## config.mk

```make
export PLATFORM = asap7
export DESIGN_NAME = pipe_skid_stage
export DESIGN_NICKNAME = d
export VERILOG_FILES = /design/src/rtl/pipe_skid_stage_pkg.sv /design/src/rtl/pipe_skid_stage_sat_counter.sv /design/src/rtl/pipe_skid_stage.sv
export SDC_FILE = /design/constraint.sdc
export NUM_CORES = 1
export LEC_CHECK = 0
export BUFFER_PORTS_ARGS = -buffer_cell BUFx2_ASAP7_75t_R
export CORE_MARGIN = 1
export CORE_UTILIZATION = 47
export CORNER = WC
export CTS_CLUSTER_DIAMETER = 30
export DETAILED_ROUTE_END_ITERATION = 8
export PLACE_DENSITY_LB_ADDON = 0.25
export SETUP_SLACK_MARGIN = 5.0
export SYNTH_ARGS = -nofsm -noshare
export SYNTH_HDL_FRONTEND = slang
export SYNTH_SLANG_ARGS = --single-unit
export TNS_END_PERCENT = 100
```

## constraint.sdc

```tcl
# times in ps, capacitances in fF
create_clock -name clk -period 670 [get_ports clk]
set_input_delay 33.5 -clock clk [delete_from_list [all_inputs] [get_ports clk]]
set_output_delay 33.5 -clock clk [all_outputs]
set_load 2 [all_outputs]
```

## src/rtl/pipe_skid_stage_pkg.sv

```systemverilog
// -----------------------------------------------------------------------------
// pipe_skid_stage_pkg
// Shared definitions for the pipeline-boundary skid stage:
//   - skid_state_t : state encoding {main_valid, skid_valid}
//   - STALL_MASK_* : which stall-vector bits freeze each pipeline boundary
//                    (bit 3 = data_stall, bit 2 = exe_stall,
//                     bit 1 = id_stall,   bit 0 = if_stall)
//   - *_DATA_W     : payload bundle width for each boundary
//   - state_level  : occupancy (0..2) of a given state
// -----------------------------------------------------------------------------
package pipe_skid_stage_pkg;

  typedef enum logic [1:0] {
    ST_EMPTY = 2'b00,
    ST_HALF  = 2'b10,
    ST_FULL  = 2'b11
  } skid_state_t;

  localparam logic [3:0] STALL_MASK_IF_ID  = 4'b1111;
  localparam logic [3:0] STALL_MASK_ID_EX  = 4'b1110;
  localparam logic [3:0] STALL_MASK_EX_MEM = 4'b1100;
  localparam logic [3:0] STALL_MASK_MEM_WB = 4'b1100;

  localparam int IF_ID_DATA_W  = 64;
  localparam int ID_EX_DATA_W  = 192;
  localparam int EX_MEM_DATA_W = 160;
  localparam int MEM_WB_DATA_W = 174;

  // The state encoding is {main_valid, skid_valid}, so occupancy is the
  // sum of its two bits.
  function automatic logic [1:0] state_level(input skid_state_t s);
    return {1'b0, s[1]} + {1'b0, s[0]};
  endfunction

endpackage

```

## src/rtl/pipe_skid_stage_sat_counter.sv

```systemverilog
// -----------------------------------------------------------------------------
// pipe_sat_counter
// Saturating up-counter. Counts cycles where i_inc is high, sticks at
// all-ones instead of wrapping. Only reset clears it.
// Ports:
//   clk      in   clock, rising edge
//   rst_n    in   asynchronous active-low reset
//   i_inc    in   increment enable
//   o_count  out  current count (CNT_W bits)
// -----------------------------------------------------------------------------
module pipe_sat_counter #(
  parameter int CNT_W = 32
) (
  input  logic             clk,
  input  logic             rst_n,
  input  logic             i_inc,
  output logic [CNT_W-1:0] o_count
);

  localparam logic [CNT_W-1:0] ONE = CNT_W'(1);

  logic [CNT_W-1:0] r_count;
  logic             w_saturated;

  assign w_saturated = &r_count;

  always_ff @(posedge clk or negedge rst_n) begin
    if (!rst_n) begin
      r_count <= '0;
    end else if (i_inc && !w_saturated) begin
      r_count <= r_count + ONE;
    end
  end

  assign o_count = r_count;

endmodule

```

## src/rtl/pipe_skid_stage.sv

```systemverilog
// -----------------------------------------------------------------------------
// pipe_skid_stage
// Pipeline-boundary register with valid/ready handshake and a 2-entry skid
// buffer (main + skid). in_ready is registered and depends only on whether
// the skid entry is occupied, so no combinational path runs from downstream
// ready/stall back upstream. Supports exception flush and a saturating
// hold-cycle counter.
// Ports:
//   clk            in   clock, rising edge
//   rst_n          in   asynchronous active-low reset
//   i_flush        in   synchronous exception flush (active-high)
//   i_stall        in   global stall vector (STALL_W)
//   i_in_valid     in   upstream payload valid
//   o_in_ready     out  stage can accept (registered)
//   i_in_data      in   upstream payload (DATA_W)
//   o_out_valid    out  main register holds a valid payload (registered)
//   i_out_ready    in   downstream can accept
//   o_out_data     out  main register payload (DATA_W, registered)
//   o_level        out  occupancy 0..2 (registered)
//   o_hold_cycles  out  saturating count of held cycles (CNT_W)
// -----------------------------------------------------------------------------
module pipe_skid_stage
  import pipe_skid_stage_pkg::*;
#(
  parameter int                 DATA_W            = MEM_WB_DATA_W,
  parameter int                 STALL_W           = 4,
  parameter logic [STALL_W-1:0] STALL_MASK        = STALL_MASK_MEM_WB,
  parameter bit                 FLUSH_CLEARS_DATA = 1'b1,
  parameter int                 CNT_W             = 32
) (
  input  logic               clk,
  input  logic               rst_n,
  input  logic               i_flush,
  input  logic [STALL_W-1:0] i_stall,
  input  logic               i_in_valid,
  output logic               o_in_ready,
  input  logic [DATA_W-1:0]  i_in_data,
  output logic               o_out_valid,
  input  logic               i_out_ready,
  output logic [DATA_W-1:0]  o_out_data,
  output logic [1:0]         o_level,
  output logic [CNT_W-1:0]   o_hold_cycles
);

  skid_state_t       r_state;
  skid_state_t       w_next_state;
  logic              r_in_ready;
  logic [1:0]        r_level;
  logic [DATA_W-1:0] r_main_data;
  logic [DATA_W-1:0] r_skid_data;

  logic w_main_valid;
  logic w_stall_hit;
  logic w_hold;
  logic w_in_fire;
  logic w_out_fire;
  logic w_load_main_in;
  logic w_load_main_skid;
  logic w_load_skid;

  assign w_main_valid = r_state[1];

  // Only the stall bits selected for this boundary can freeze it.
  assign w_stall_hit = |(i_stall & STALL_MASK);
  assign w_hold      = w_stall_hit | ~i_out_ready;
  assign w_in_fire   = i_in_valid & r_in_ready;
  assign w_out_fire  = w_main_valid & ~w_hold;

  // Next-state and data-steering decode. Flush overrides any handshake,
  // so an in_fire in the flush cycle is simply dropped. In FULL, in_ready
  // is already low, so no upstream transfer can coincide.
  always_comb begin
    w_next_state     = r_state;
    w_load_main_in   = 1'b0;
    w_load_main_skid = 1'b0;
    w_load_skid      = 1'b0;
    if (i_flush) begin
      w_next_state = ST_EMPTY;
    end else begin
      case (r_state)
        ST_EMPTY: begin
          if (w_in_fire) begin
            w_load_main_in = 1'b1;
            w_next_state   = ST_HALF;
          end
        end
        ST_HALF: begin
          if (w_out_fire && w_in_fire) begin
            w_load_main_in = 1'b1;
          end else if (w_out_fire) begin
            w_next_state = ST_EMPTY;
          end else if (w_in_fire) begin
            w_load_skid  = 1'b1;
            w_next_state = ST_FULL;
          end
        end
        ST_FULL: begin
          if (w_out_fire) begin
            w_load_main_skid = 1'b1;
            w_next_state     = ST_HALF;
          end
        end
        default: begin
          w_next_state = ST_EMPTY;
        end
      endcase
    end
  end

  // in_ready and level are registered copies derived from the next state,
  // so they always agree with r_state.
  always_ff @(posedge clk or negedge rst_n) begin
    if (!rst_n) begin
      r_state    <= ST_EMPTY;
      r_in_ready <= 1'b1;
      r_level    <= 2'd0;
    end else begin
      r_state    <= w_next_state;
      r_in_ready <= ~w_next_state[0];
      r_level    <= state_level(w_next_state);
    end
  end

  // Payload registers. When main drains to EMPTY its data is left in place
  // (invalid); only a flush with FLUSH_CLEARS_DATA zeroes it.
  always_ff @(posedge clk or negedge rst_n) begin
    if (!rst_n) begin
      r_main_data <= '0;
      r_skid_data <= '0;
    end else if (i_flush) begin
      if (FLUSH_CLEARS_DATA) begin
        r_main_data <= '0;
        r_skid_data <= '0;
      end
    end else begin
      if (w_load_main_in) begin
        r_main_data <= i_in_data;
      end else if (w_load_main_skid) begin
        r_main_data <= r_skid_data;
      end
      if (w_load_skid) begin
        r_skid_data <= i_in_data;
      end
    end
  end

  // A held cycle is one where a valid payload could not leave; flush
  // cycles are excluded.
  pipe_sat_counter #(
    .CNT_W (CNT_W)
  ) u_hold_counter (
    .clk     (clk),
    .rst_n   (rst_n),
    .i_inc   (w_main_valid & w_hold & ~i_flush),
    .o_count (o_hold_cycles)
  );

  assign o_in_ready  = r_in_ready;
  assign o_out_valid = w_main_valid;
  assign o_out_data  = r_main_data;
  assign o_level     = r_level;

endmodule
```

==> results of run 1 <==
[worst paths after layout]
kind                                                to  slack, ps  cells past startpoint
min in group asynchronous  r_skid_data[92]$_DFFE_PN0P_         22                      5
setup reg to reg            o_out_data[91]$_DFFE_PN0P_        102                      8
setup / recovery            o_out_data[91]$_DFFE_PN0P_        102                      8
hold / removal                    r_state[1]$_DFF_PN0_          3                      4
max in group asynchronous  r_skid_data[15]$_DFFE_PN0P_        530                      5
hold reg to reg             o_out_data[92]$_DFFE_PN0P_         82                      1
[cell usage after synthesis]
cell type	number	area, um2
XNOR2x1	4	0.700
AOI21x1	3	0.350
OA211x2	174	20.3
OR2x2	8	0.700
NOR3x1	2	0.321
NOR3x2	1	0.292
AO21x1	7	0.612
XNOR2x2	12	1.92
OAI21x1	6	0.700
INVx1	217	9.49
OR4x1	18	1.84
BUFx2	294	21.4
NOR2x1	12	1.05
OR3x1	13	1.14
AO31x2	1	0.233
TIEHIx1	1	0.0437
BUFx3	21	1.84
AO22x2	1	0.146
AOI22x1	3	0.437
AND3x1	3	0.262
OA21x2	181	18.5
DFFASRHQNx1	384	146
AND2x2	7	0.612
OR5x1	3	0.350
NAND2x1	349	30.5
OAI22x1	174	25.4
[kinds of logic after synthesis]
logic type / count (synthesis) / share of synthesized area
other cells: 1 / 0.000154
buf+inv: 532 / 0.115
simple gates: 416 / 0.130
xor+xnor: 16 / 0.00922
compound gates: 550 / 0.234
flops: 384 / 0.511
[routing by layer]
metal / wire length, um / share of wire
M2: 2270 / 0.33
M3: 3420 / 0.50
M6: 0 / 0
M7: 0 / 0
M5: 257 / 0.038
M4: 871 / 0.13
[per-stage QoR]
stage | power (W) | cell area, um2 | std cells | setup slack (ps)
after floorplan | 0.000711 | 301 | 2282 | 166
after detailed placement | 0.000785 | 318 | 2594 | 112
after CTS | 0.00120 | 359 | 3080 | 104
final | 0.00120 | 360 | 3095 | 102
after global routing | 0.00124 | 360 | 3095 | 81.1
after global placement | 0.000781 | 318 | 2594 | 121
[state kept, by name, indices dropped and copies added (netlist names)]
signal / count
o_out_data: 174
r_skid_data: 174
u_hold_counter.o_count: 32
r_state: 2
o_in_ready: 1
o_level: 1
[placed cells by master, fill, tap and decap left out, types with 2 or more instances in the layout]
| master | synthesis | routed |
|---|---|---|
| OR4x1 | 18 | 18 |
| BUFx8 | 0 | 11 |
| OAI22x1 | 174 | 174 |
| BUFx2 | 294 | 879 |
| AOI22x1 | 3 | 3 |
| INVx1 | 217 | 216 |
| INVx3 | 0 | 5 |
| BUFx3 | 21 | 11 |
| OA211x2 | 174 | 174 |
| NOR3x1 | 2 | 2 |
| DFFASRHQNx1 | 384 | 384 |
| BUFx16f | 0 | 20 |
| AOI21x1 | 3 | 3 |
| INVx4 | 0 | 4 |
| OA21x2 | 181 | 181 |
| NAND2x1 | 349 | 349 |
| OR2x2 | 8 | 8 |
| NOR2x1 | 12 | 12 |
| BUFx5 | 0 | 8 |
| OR5x1 | 3 | 3 |
| AND3x1 | 3 | 3 |
| XNOR2x1 | 4 | 4 |
| OAI21x1 | 6 | 6 |
| TIEHIx1 | 1 | 384 |
| XNOR2x2 | 12 | 12 |
| OR3x1 | 13 | 13 |
| BUFx6f | 0 | 11 |
| AND2x2 | 7 | 7 |
| AO21x1 | 7 | 7 |
[where the power goes]
part           switching (W)  leakage [nW]  internal, W
logic               0.000185          2710     0.000165
registers          0.0000418           770     0.000424
clock network       0.000185           177     0.000195
total               0.000412          3650     0.000785
[repair_timing]
| action | 4_1_cts | 5_1_grt |
|---|---|---|
| hold buffers | 448 | 15 |
| endpoints found under the setup margin | 0 | 0 |
| hold endpoints to repair | 419 | 15 |
[final cells by class]
type,count,area (um2),share of cell area
Inverter,217,9.54,0.0265
Tie cell,384,16.8,0.0467
Tap cell,180,5.25,0.0146
Clock buffer,30,7.86,0.0218
Sequential cell,384,146,0.404
Timing Repair Buffer,910,68.1,0.189
Clock inverter,8,0.627,0.00174
Multi-Input combinational cell,982,106,0.295
[critical path, delay by kind of cell, from the launching register on]
kind / cells / cell delay [ps]
buffers and inverters: 3 / 219
flip-flops: 1 / 99
AND/OR/NAND/NOR: 2 / 89
AO/OA/AOI/OAI: 3 / 101
==> metrics.cfg, run 1 <==
[timing]
skew_ps = 11.8
final_hold_viol_count = 0
setup_viol = 0
fin_crit_ps = 568
fin_tns_setup_ps = 0
tightest_slew_ps = 276
drv_slew = 0
min_period_over_period = 0.848
fmaxAchievable_ghz = 1.76
fin_hold_ws_ps = 2.81
rsz0062_at_grt = false
slew_headroom = 0.136

[global_routing]
grt.overflow.total = 0
use_m4 = 0.0326
grt_pass1_vias = 20500
top_usage_layer = M2
m3_usage = 0.240
grt_max_degree = 94
grt_util_m2 = 0.259
grt_use_total = 0.114
grt_pass1_wl_um = 10700

[drt]
routed_via_density = 6.97
drtIter0Drc = 462
vias = 21600
dr.pass1.iters = 4
wl_per_cell_um = 2.20
drc = 0
wirelength_um = 6820
ant_nets = 0

[placed_design]
globalplace.congestion = 0.568
port_buffers = 390
hpwlAfterDp_um = 4420

[synth]
avgSynthCellArea_um2 = 0.150
synth-seq-area-share = 0.511
ys_ff_latch = 384
syn_area_um2 = 285
ys_types = 26
postSynthCellCount = 1899
ys_warn_count = 1

[floorplanning]
start_util = 0.477
die_h_um = 26.6
ios = 393
dieArea_um2 = 708
num_rows = 90
die_x_um = 26.6
fp.coreArea_um2 = 597

[cts]
cts_buffers = 23
clock_path_buffers = 3
clockRootBuffer = BUFx8
tritoncts = done
htree_levels = 1
clk_latency_ps = 131
clk_pin_slew_ps = 22
cts_setup_buffers = 0
cts.sinks = 384

[layout]
nNetsFinal = 3085
fillerInstances = 2924
syn_to_final_growth_pct = 26.5
fin_util = 0.603
diodes = 0
drive_gt1_frac = 0.458

[setup_path]
crit_top_cell = OA21x2
arrival_ps = 651
crit_type = reg -> reg
required_ps = 753
startpoint = o_in_ready$_DFF_PN1_
slowest_delay_ps = 126
critPathLaunchType = flip-flop
path_cells = INVx1, AND3x1, OA21x2, BUFx6f, BUFx2, NAND2x1, OA21x2, OAI22x1
cp_max_fo = 37
reg2reg_from = o_in_ready$_DFF_PN1_
worst_setup_path_end_kind = flip-flop
worst_path_max_delay_cell = BUFx2

[worst_hold_path]
min_path_type = in -> reg
holdCritStartpoint = i_stall[2]

[power_and_ir_drop]
powerDensity_nw_per_um2 = 3330
p_leak_nw = 3650
peakVddDrop_mv = 1.76

[status]
status = finished clean

[run]
maxCapViolations = 0

Note: power is estimated with default switching activity, not from simulation.
==> run 2, diff against run 1 <==
==> constraint.sdc (replaced) <==
# times in ps, capacitances in fF
create_clock -name clk -period 580 [get_ports clk]
set_input_delay 29 -clock clk [delete_from_list [all_inputs] [get_ports clk]]
set_output_delay 29 -clock clk [all_outputs]
set_load 2 [all_outputs]
==> run 2 against run 1 <==
Effect of this change:
- the run now ends with hold timing unresolved
- fmax rose by 6.9%
- sequential power grew 15%
- total power up 18%
- clock power is 19% higher
- design area grew 2.0%
- critical path type unchanged
- largest cell class unchanged
==> metrics.cfg, run 2 (synthesis gave the netlist of run 1 again) <==
[status]
status = finished with violations
failed_checks = hold timing

[timing]
fmaxAchievable_ghz = 1.88  ; +6.9%
fin_crit_ps = 532  ; -36.7 ps
setup_viol = 0  ; unchanged
skew_ps = 13.2  ; +1.37 ps
slew_headroom = 0.228  ; +0.0919
final_hold_viol_count = 1  ; +1
fin_hold_ws_ps = -1.39  ; -4.20 ps
drv_slew = 0  ; unchanged
min_period_over_period = 0.917  ; +0.0684
setup_slack_ps = 48.4  ; -53.3 ps
rsz0062_at_grt = false
fin_tns_setup_ps = 0  ; unchanged
tightest_slew_ps = 247  ; -29.4 ps

[global_routing]
grt_pass1_vias = 20700  ; +0.89%
grt_pass1_wl_um = 10800  ; +0.54%
grt_use_total = 0.114  ; +0.000694
grt.overflow.total = 0  ; unchanged
grt_max_degree = 78  ; -17%

[drt]
ant_nets = 0  ; unchanged
m2Wirelength_um = 2330  ; +2.7%
dr.pass1.iters = 4  ; unchanged
wl_per_cell_um = 2.17  ; -1.3%
drc = 0  ; unchanged
wirelength_um = 6900  ; +1.3%
route.m3.wl_um = 3470  ; +1.5%
drtIter0Drc = 460  ; -0.43%
dr_wl_m4_um = 879  ; +0.92%
routed_via_density = 6.91  ; -0.80%
vias = 22000  ; +1.8%

[setup_path]
rrSetupSlack_ps = 48  ; -53 ps
critPathLaunchType = flip-flop
required_ps = 679  ; -74 ps
crit_type = reg -> reg
cp_max_fo = 12  ; -68%
worst_setup_path_end_kind = flip-flop
arrival_ps = 630  ; -21 ps

[placed_design]
port_buffers = 390  ; unchanged
globalplace.congestion = 0.578  ; +1.8%
dp_slack_ps = 51.1  ; -60.9 ps
hpwlAfterDp_um = 4410  ; -0.29%

[cts]
tritoncts = done
cts_buffers = 22  ; -4.3%
clock_path_buffers = 3  ; unchanged
cts.sinks = 384  ; unchanged
clk_pin_slew_ps = 23  ; about the same
clockRootBuffer = BUFx8
clk_latency_ps = 132  ; +2 ps
htree_levels = 1  ; unchanged

[power_and_ir_drop]
powerDensity_nw_per_um2 = 3850  ; +16%
switchingPower_w = 0.000476  ; +16%
seqPwrFrac = 0.378  ; -0.011
p_total_w = 0.00141  ; +18%
p_comb_frac = 0.302  ; +0.008
switching_share = 0.337  ; -0.00642
clkPwrFrac = 0.320  ; +0.003
peakVddDrop_mv = 1.89  ; +7.8%
p_int_w = 0.000934  ; +19%
p_leak_nw = 3820  ; +4.7%

[layout]
mostFrequentLayoutCells = BUFx2 (957), DFFASRHQNx1 (384), TIEHIx1 (384)
diodes = 0  ; unchanged
drive_gt1_frac = 0.472  ; +0.0147
fillerInstances = 2925  ; +0.034%
layout_commonest_cell = BUFx2
syn_to_final_growth_pct = 28.9
nNetsFinal = 3168  ; +2.7%

[floorplanning]
num_rows = 90  ; unchanged
die_h_um = 26.6  ; unchanged
fp.coreArea_um2 = 597  ; unchanged
dieArea_um2 = 708  ; unchanged
start_util = 0.477  ; unchanged
die_x_um = 26.6  ; unchanged
ios = 393  ; unchanged

[worst_hold_path]
min_path_type = in -> async

[run]
maxCapViolations = 0  ; unchanged

[run 2: changes by cell type in the layout (fill, tap and decap cells not counted)]
cell / delta
BUFx10: +5
INVx3: -5
BUFx6f: +8
BUFx3: -1
INVx4: -2
BUFx2: +78
BUFx8: -3
CKINVDCx5p33: +1
[run 2: what timing repair did]
| item | CTS | global route |
|---|---|---|
| setup buffers | 0 | 0 |
| hold buffers | 526 | 23 |
| hold endpoints to repair | 422 | 22 |
[run 2: worst max-delay path: stages, from the launching register on]
cell         delay [ps]
DFFASRHQNx1         112
OR4x1                81
OR5x1                86
OR2x2                44
OAI21x1              74
NOR3x1               71
XNOR2x1              27
[run 2: worst paths after layout]
kind / from / to / cells after the start
max in group asynchronous: rst_n / o_in_ready$_DFF_PN1_ / 4
hold reg to reg: o_out_data[60]$_DFFE_PN0P_ / o_out_data[60]$_DFFE_PN0P_ / 1
setup / recovery: u_hold_counter.o_count[27]$_DFFE_PN0P_ / u_hold_counter.o_count[21]$_DFFE_PN0P_ / 6
min in group clk: i_in_data[54] / r_skid_data[54]$_DFFE_PN0P_ / 4
setup reg to reg: u_hold_counter.o_count[27]$_DFFE_PN0P_ / u_hold_counter.o_count[21]$_DFFE_PN0P_ / 6
hold / removal: rst_n / o_out_data[64]$_DFFE_PN0P_ / 4
[run 2: final cells by class]
class | count | area, um2 | area share
tap | 180 | 5.25 | 0.0143
clock inverter | 2 | 0.408 | 0.00111
sequential | 384 | 146 | 0.397
tie | 384 | 16.8 | 0.0458
timing repair buffer | 994 | 74.6 | 0.203
clock buffer | 33 | 8.53 | 0.0232
multi-input combinational | 982 | 106 | 0.290
inverter | 217 | 9.54 | 0.0260
[run 2: power by group through the flow]
stage | Clock [W] | Sequential, W | Combinational (W)
finish | 0.000453 | 0.000535 | 0.000426
floorplan | 0 | 0.000539 | 0.000282
global placement | 0 | 0.000542 | 0.000364
CTS | 0.000455 | 0.000535 | 0.000423
global route | 0.000475 | 0.000538 | 0.000448
detailed placement | 0 | 0.000543 | 0.000367
[run 2: per-layer routing]
metal	GRT usage	up-vias	part of all wire
M7	0	-	0
M6	0	0	0
M5	0.0228	0	0.033
M4	0.0308	252	0.13
M3	0.242	1598	0.50
M2	0.262	12200	0.34
M1	-	7920	-
[run 2: stage by stage]
| step | utilization | hold WS (ps) | area [um2] | cells |
|---|---|---|---|---|
| 5_1_grt | 0.615 | -0.0497 | 367 | 3176 |
| 6_report | 0.615 | -1.39 | 367 | 3176 |
| 3_3_place_gp | 0.533 | 62.0 | 318 | 2592 |
| 4_1_cts | 0.612 | -52.4 | 365 | 3153 |
| 2_1_floorplan | - | -13.8 | 301 | 2282 |
| 3_5_place_dp | 0.533 | 63.1 | 318 | 2592 |
==> run 3, diff against run 2 <==
--- a/config.mk
+++ b/config.mk
@@ -6,14 +6,19 @@
 export NUM_CORES = 1
 export LEC_CHECK = 0
 export BUFFER_PORTS_ARGS = -buffer_cell BUFx2_ASAP7_75t_R
+export CELL_PAD_IN_SITES_DETAIL_PLACEMENT = 1
+export CELL_PAD_IN_SITES_GLOBAL_PLACEMENT = 1
 export CORE_MARGIN = 1
-export CORE_UTILIZATION = 47
+export CORE_UTILIZATION = 46
 export CORNER = WC
 export CTS_CLUSTER_DIAMETER = 30
 export DETAILED_ROUTE_END_ITERATION = 8
+export GPL_TIMING_DRIVEN = 0
 export PLACE_DENSITY_LB_ADDON = 0.25
 export SETUP_SLACK_MARGIN = 5.0
 export SYNTH_ARGS = -nofsm -noshare
 export SYNTH_HDL_FRONTEND = slang
+export SYNTH_HIERARCHICAL = 1
+export SYNTH_MINIMUM_KEEP_SIZE = 0
 export SYNTH_SLANG_ARGS = --single-unit
 export TNS_END_PERCENT = 100
==> run 3 against run 2 <==
Effect of this change:
- the flow now finishes without violations
- fmax down 3.4%
- count of clock-buffer cells in the layout up 2
- area after synthesis down 3.9%
- clock skew up 0.89 ps
- largest cell class unchanged
- largest power group unchanged
==> metrics.cfg, run 3 <==
[synth]
yosys.area.top_type = DFFASRHQNx1
synth_area_leaders = DFFASRHQNx1 (53%), AOI22x1 (9.3%), OAI22x1 (9.3%)
ys_types = 36  ; +38%
synthFlopType = DFFASRHQNx1
postSynthCellCount = 1727  ; -9.1%
async_flop_share = 1.00  ; unchanged
synth-seq-area-share = 0.532  ; +0.0206
avgSynthCellArea_um2 = 0.158  ; +5.7%
synthTopCellsByCount = DFFASRHQNx1 (384), INVx1 (384), AO32x1 (174), AOI22x1 (174), OAI22x1 (174)
syn_area_um2 = 274  ; -3.9%
ys_ff_latch = 384  ; unchanged
ys_warn_count = 33  ; +32
synth_top_area_share = 0.532  ; +0.0206

[placed_design]
dp_slack_ps = -49.9  ; -101 ps
globalplace.congestion = 0.565  ; -2.2%
hpwlAfterDp_um = 5160  ; +17%
port_buffers = 389  ; -0.26%

[floorplanning]
num_rows = 90  ; unchanged
die_x_um = 26.4  ; -0.83%
fp.coreArea_um2 = 592  ; -0.88%
die_h_um = 26.4  ; -0.83%
start_util = 0.462  ; -0.0144
dieArea_um2 = 697  ; -1.6%
ios = 393  ; unchanged

[cts]
cts_buffers = 23  ; +4.5%
clk_pin_slew_ps = 26  ; +3 ps
clockRootBuffer = BUFx8
tritoncts = done
cts.sinks = 384  ; unchanged
htree_levels = 1  ; unchanged
clock_path_buffers = 3  ; unchanged
clk_latency_ps = 136  ; +3 ps

[drt]
wirelength_um = 8440  ; +22%
drc = 0  ; unchanged
dr.pass1.iters = 4  ; unchanged
ant_nets = 0  ; unchanged
drtIter0Drc = 543  ; +18%
routed_via_density = 7.05  ; +2.0%
wl_per_cell_um = 2.54  ; +17%
vias = 23400  ; +6.8%

[timing]
fmaxAchievable_ghz = 1.82  ; -3.4%
slew_headroom = 0.476  ; +0.248
final_hold_viol_count = 0  ; -1
fin_crit_ps = 550  ; +18.6 ps
skew_ps = 14.0  ; +0.892 ps
setup_slack_ps = 29.7  ; -18.6 ps
setup_viol = 0  ; unchanged
min_period_over_period = 0.949  ; +0.0321
drv_slew = 0  ; unchanged
rsz0062_at_grt = false
tightest_slew_ps = 168  ; -79.5 ps

[setup_path]
rrSetupSlack_ps = 30  ; -19 ps
path_cells = AO21x1, BUFx6f, NOR2x2, BUFx6f, INVx2, OR4x1, OR3x1, OR4x1, XNOR2x2
crit_type = reg -> reg
critical_path_buf_inv_count = 3  ; +3
worst_setup_path_end_kind = flip-flop
crit_cells = 9  ; +3
arrival_ps = 644  ; +13 ps
worst-r2r-cell-count = 9  ; +3
worst_path_max_delay_cell = DFFASRHQNx1
required_ps = 674  ; -5 ps
path_delay_family = simple AND/OR/NAND/NOR gates
critPathLaunchType = flip-flop
slowest_delay_ps = 104  ; -8 ps
cp_max_fo = 11  ; -1

[layout]
diodes = 0  ; unchanged
drive_gt1_frac = 0.443  ; -0.0289
layout_commonest_cell = BUFx2
nNetsFinal = 3314  ; +4.6%
final-seq-area_um2 = 146  ; unchanged
mostFrequentLayoutCells = BUFx2 (1146), DFFASRHQNx1 (384), TIEHIx1 (384)
multi_input_area_um2 = 84.5  ; -21%
syn_to_final_growth_pct = 38.8
fillerInstances = 4432  ; +52%

[global_routing]
m3_usage = 0.319  ; +0.0770
grt.overflow.total = 0  ; unchanged
grt_max_degree = 66  ; -15%
use_m4 = 0.0359  ; +0.00502
grt_pass1_vias = 22500  ; +9.0%
top_usage_layer = M3
grt_util_m2 = 0.305  ; +0.0428
grt_use_total = 0.141  ; +0.0268
grt_pass1_wl_um = 12800  ; +19%

[worst_hold_path]
min_path_type = in -> reg
min_path_cells = 6

[run]
maxCapViolations = 0  ; unchanged

[power_and_ir_drop]
peakVddDrop_mv = 1.95  ; +3.2%
p_total_w = 0.00129  ; -8.6%
p_leak_nw = 4040  ; +5.6%
powerDensity_nw_per_um2 = 3400  ; -12%

[status]
status = finished clean

## run 3: stage by stage
step	setup TNS (ps)	hold slack [ps]	instance area [um2]	std cells	utilization
floorplan	0	-13.8	290	2109	-
global placement	-256632	60.1	324	2678	0.547
detailed placement	-92.2	46.4	327	2684	0.552
CTS	0	-69.1	376	3270	0.635
global route	0	0.166	380	3326	0.642
finish	0	4.11	380	3326	0.642
## run 3: report_power, final
group          internal, W  total (W)  leakage, nW  switching [W]
sequential        0.000443   0.000472          759      0.0000280
combinational     0.000158   0.000363         3090       0.000201
clock             0.000241   0.000457          187       0.000216
total             0.000842    0.00129         4040       0.000446
## run 3: metal layers
metal	vias to the layer above	routed length [um]
M1	8222	-
M2	13100	2680
M3	1854	4550
M4	269	982
M5	2	226
M6	0	2
M7	-	0
## run 3: tightest hold or removal path: stages
cell and delay, ps:
BUFx2 25, BUFx2 27, BUFx2 29, AOI22x1 14, BUFx2 27, OAI22x1 12
## run 3: cell families (layout without fill, tap and decap cells)
family                    count (synthesis)  in the layout  share of synthesized area
other                                     2            384                   0.000320
buffers and inverters                   704           1741                      0.159
DFF                                     384            384                      0.532
and+or+nand+nor                          74             74                     0.0270
xor gates and xnor gates                 19             19                     0.0117
AOI/OAI and AO/OA                       544            544                      0.270
## run 3: final cells by class
type	count	share of cell area
inverters	390	0.0452
flip-flops and latches	384	0.383
multi-input cells	637	0.223
clock inverters	5	0.00115
clock buffers	35	0.0224
repair buffers	998	0.198
tie cells	384	0.0442
plain buffers	313	0.0696
well taps	180	0.0138
## run 3: final timing paths
kind / start / to
max: r_state[1]$_DFF_PN0_ / u_hold_counter/o_count[29]$_DFFE_PN0P_
min: i_in_data[32] / o_out_data[32]$_DFFE_PN0P_
max reg2reg: r_state[1]$_DFF_PN0_ / u_hold_counter/o_count[29]$_DFFE_PN0P_
min reg2reg: o_out_data[122]$_DFFE_PN0P_ / o_out_data[122]$_DFFE_PN0P_
max in group asynchronous: rst_n / u_hold_counter/o_count[2]$_DFFE_PN0P_
min in group asynchronous: rst_n / o_out_data[35]$_DFFE_PN0P_
## run 3: repair_timing
| action | in CTS | in global routing |
|---|---|---|
| setup buffers | 1 | 0 |
| cloned | 0 | 1 |
| setup endpoints to repair | 13 | 1 |
| hold buffers | 546 | 55 |
| endpoints found under the hold margin | 506 | 38 |
| pin swaps | 0 | 0 |
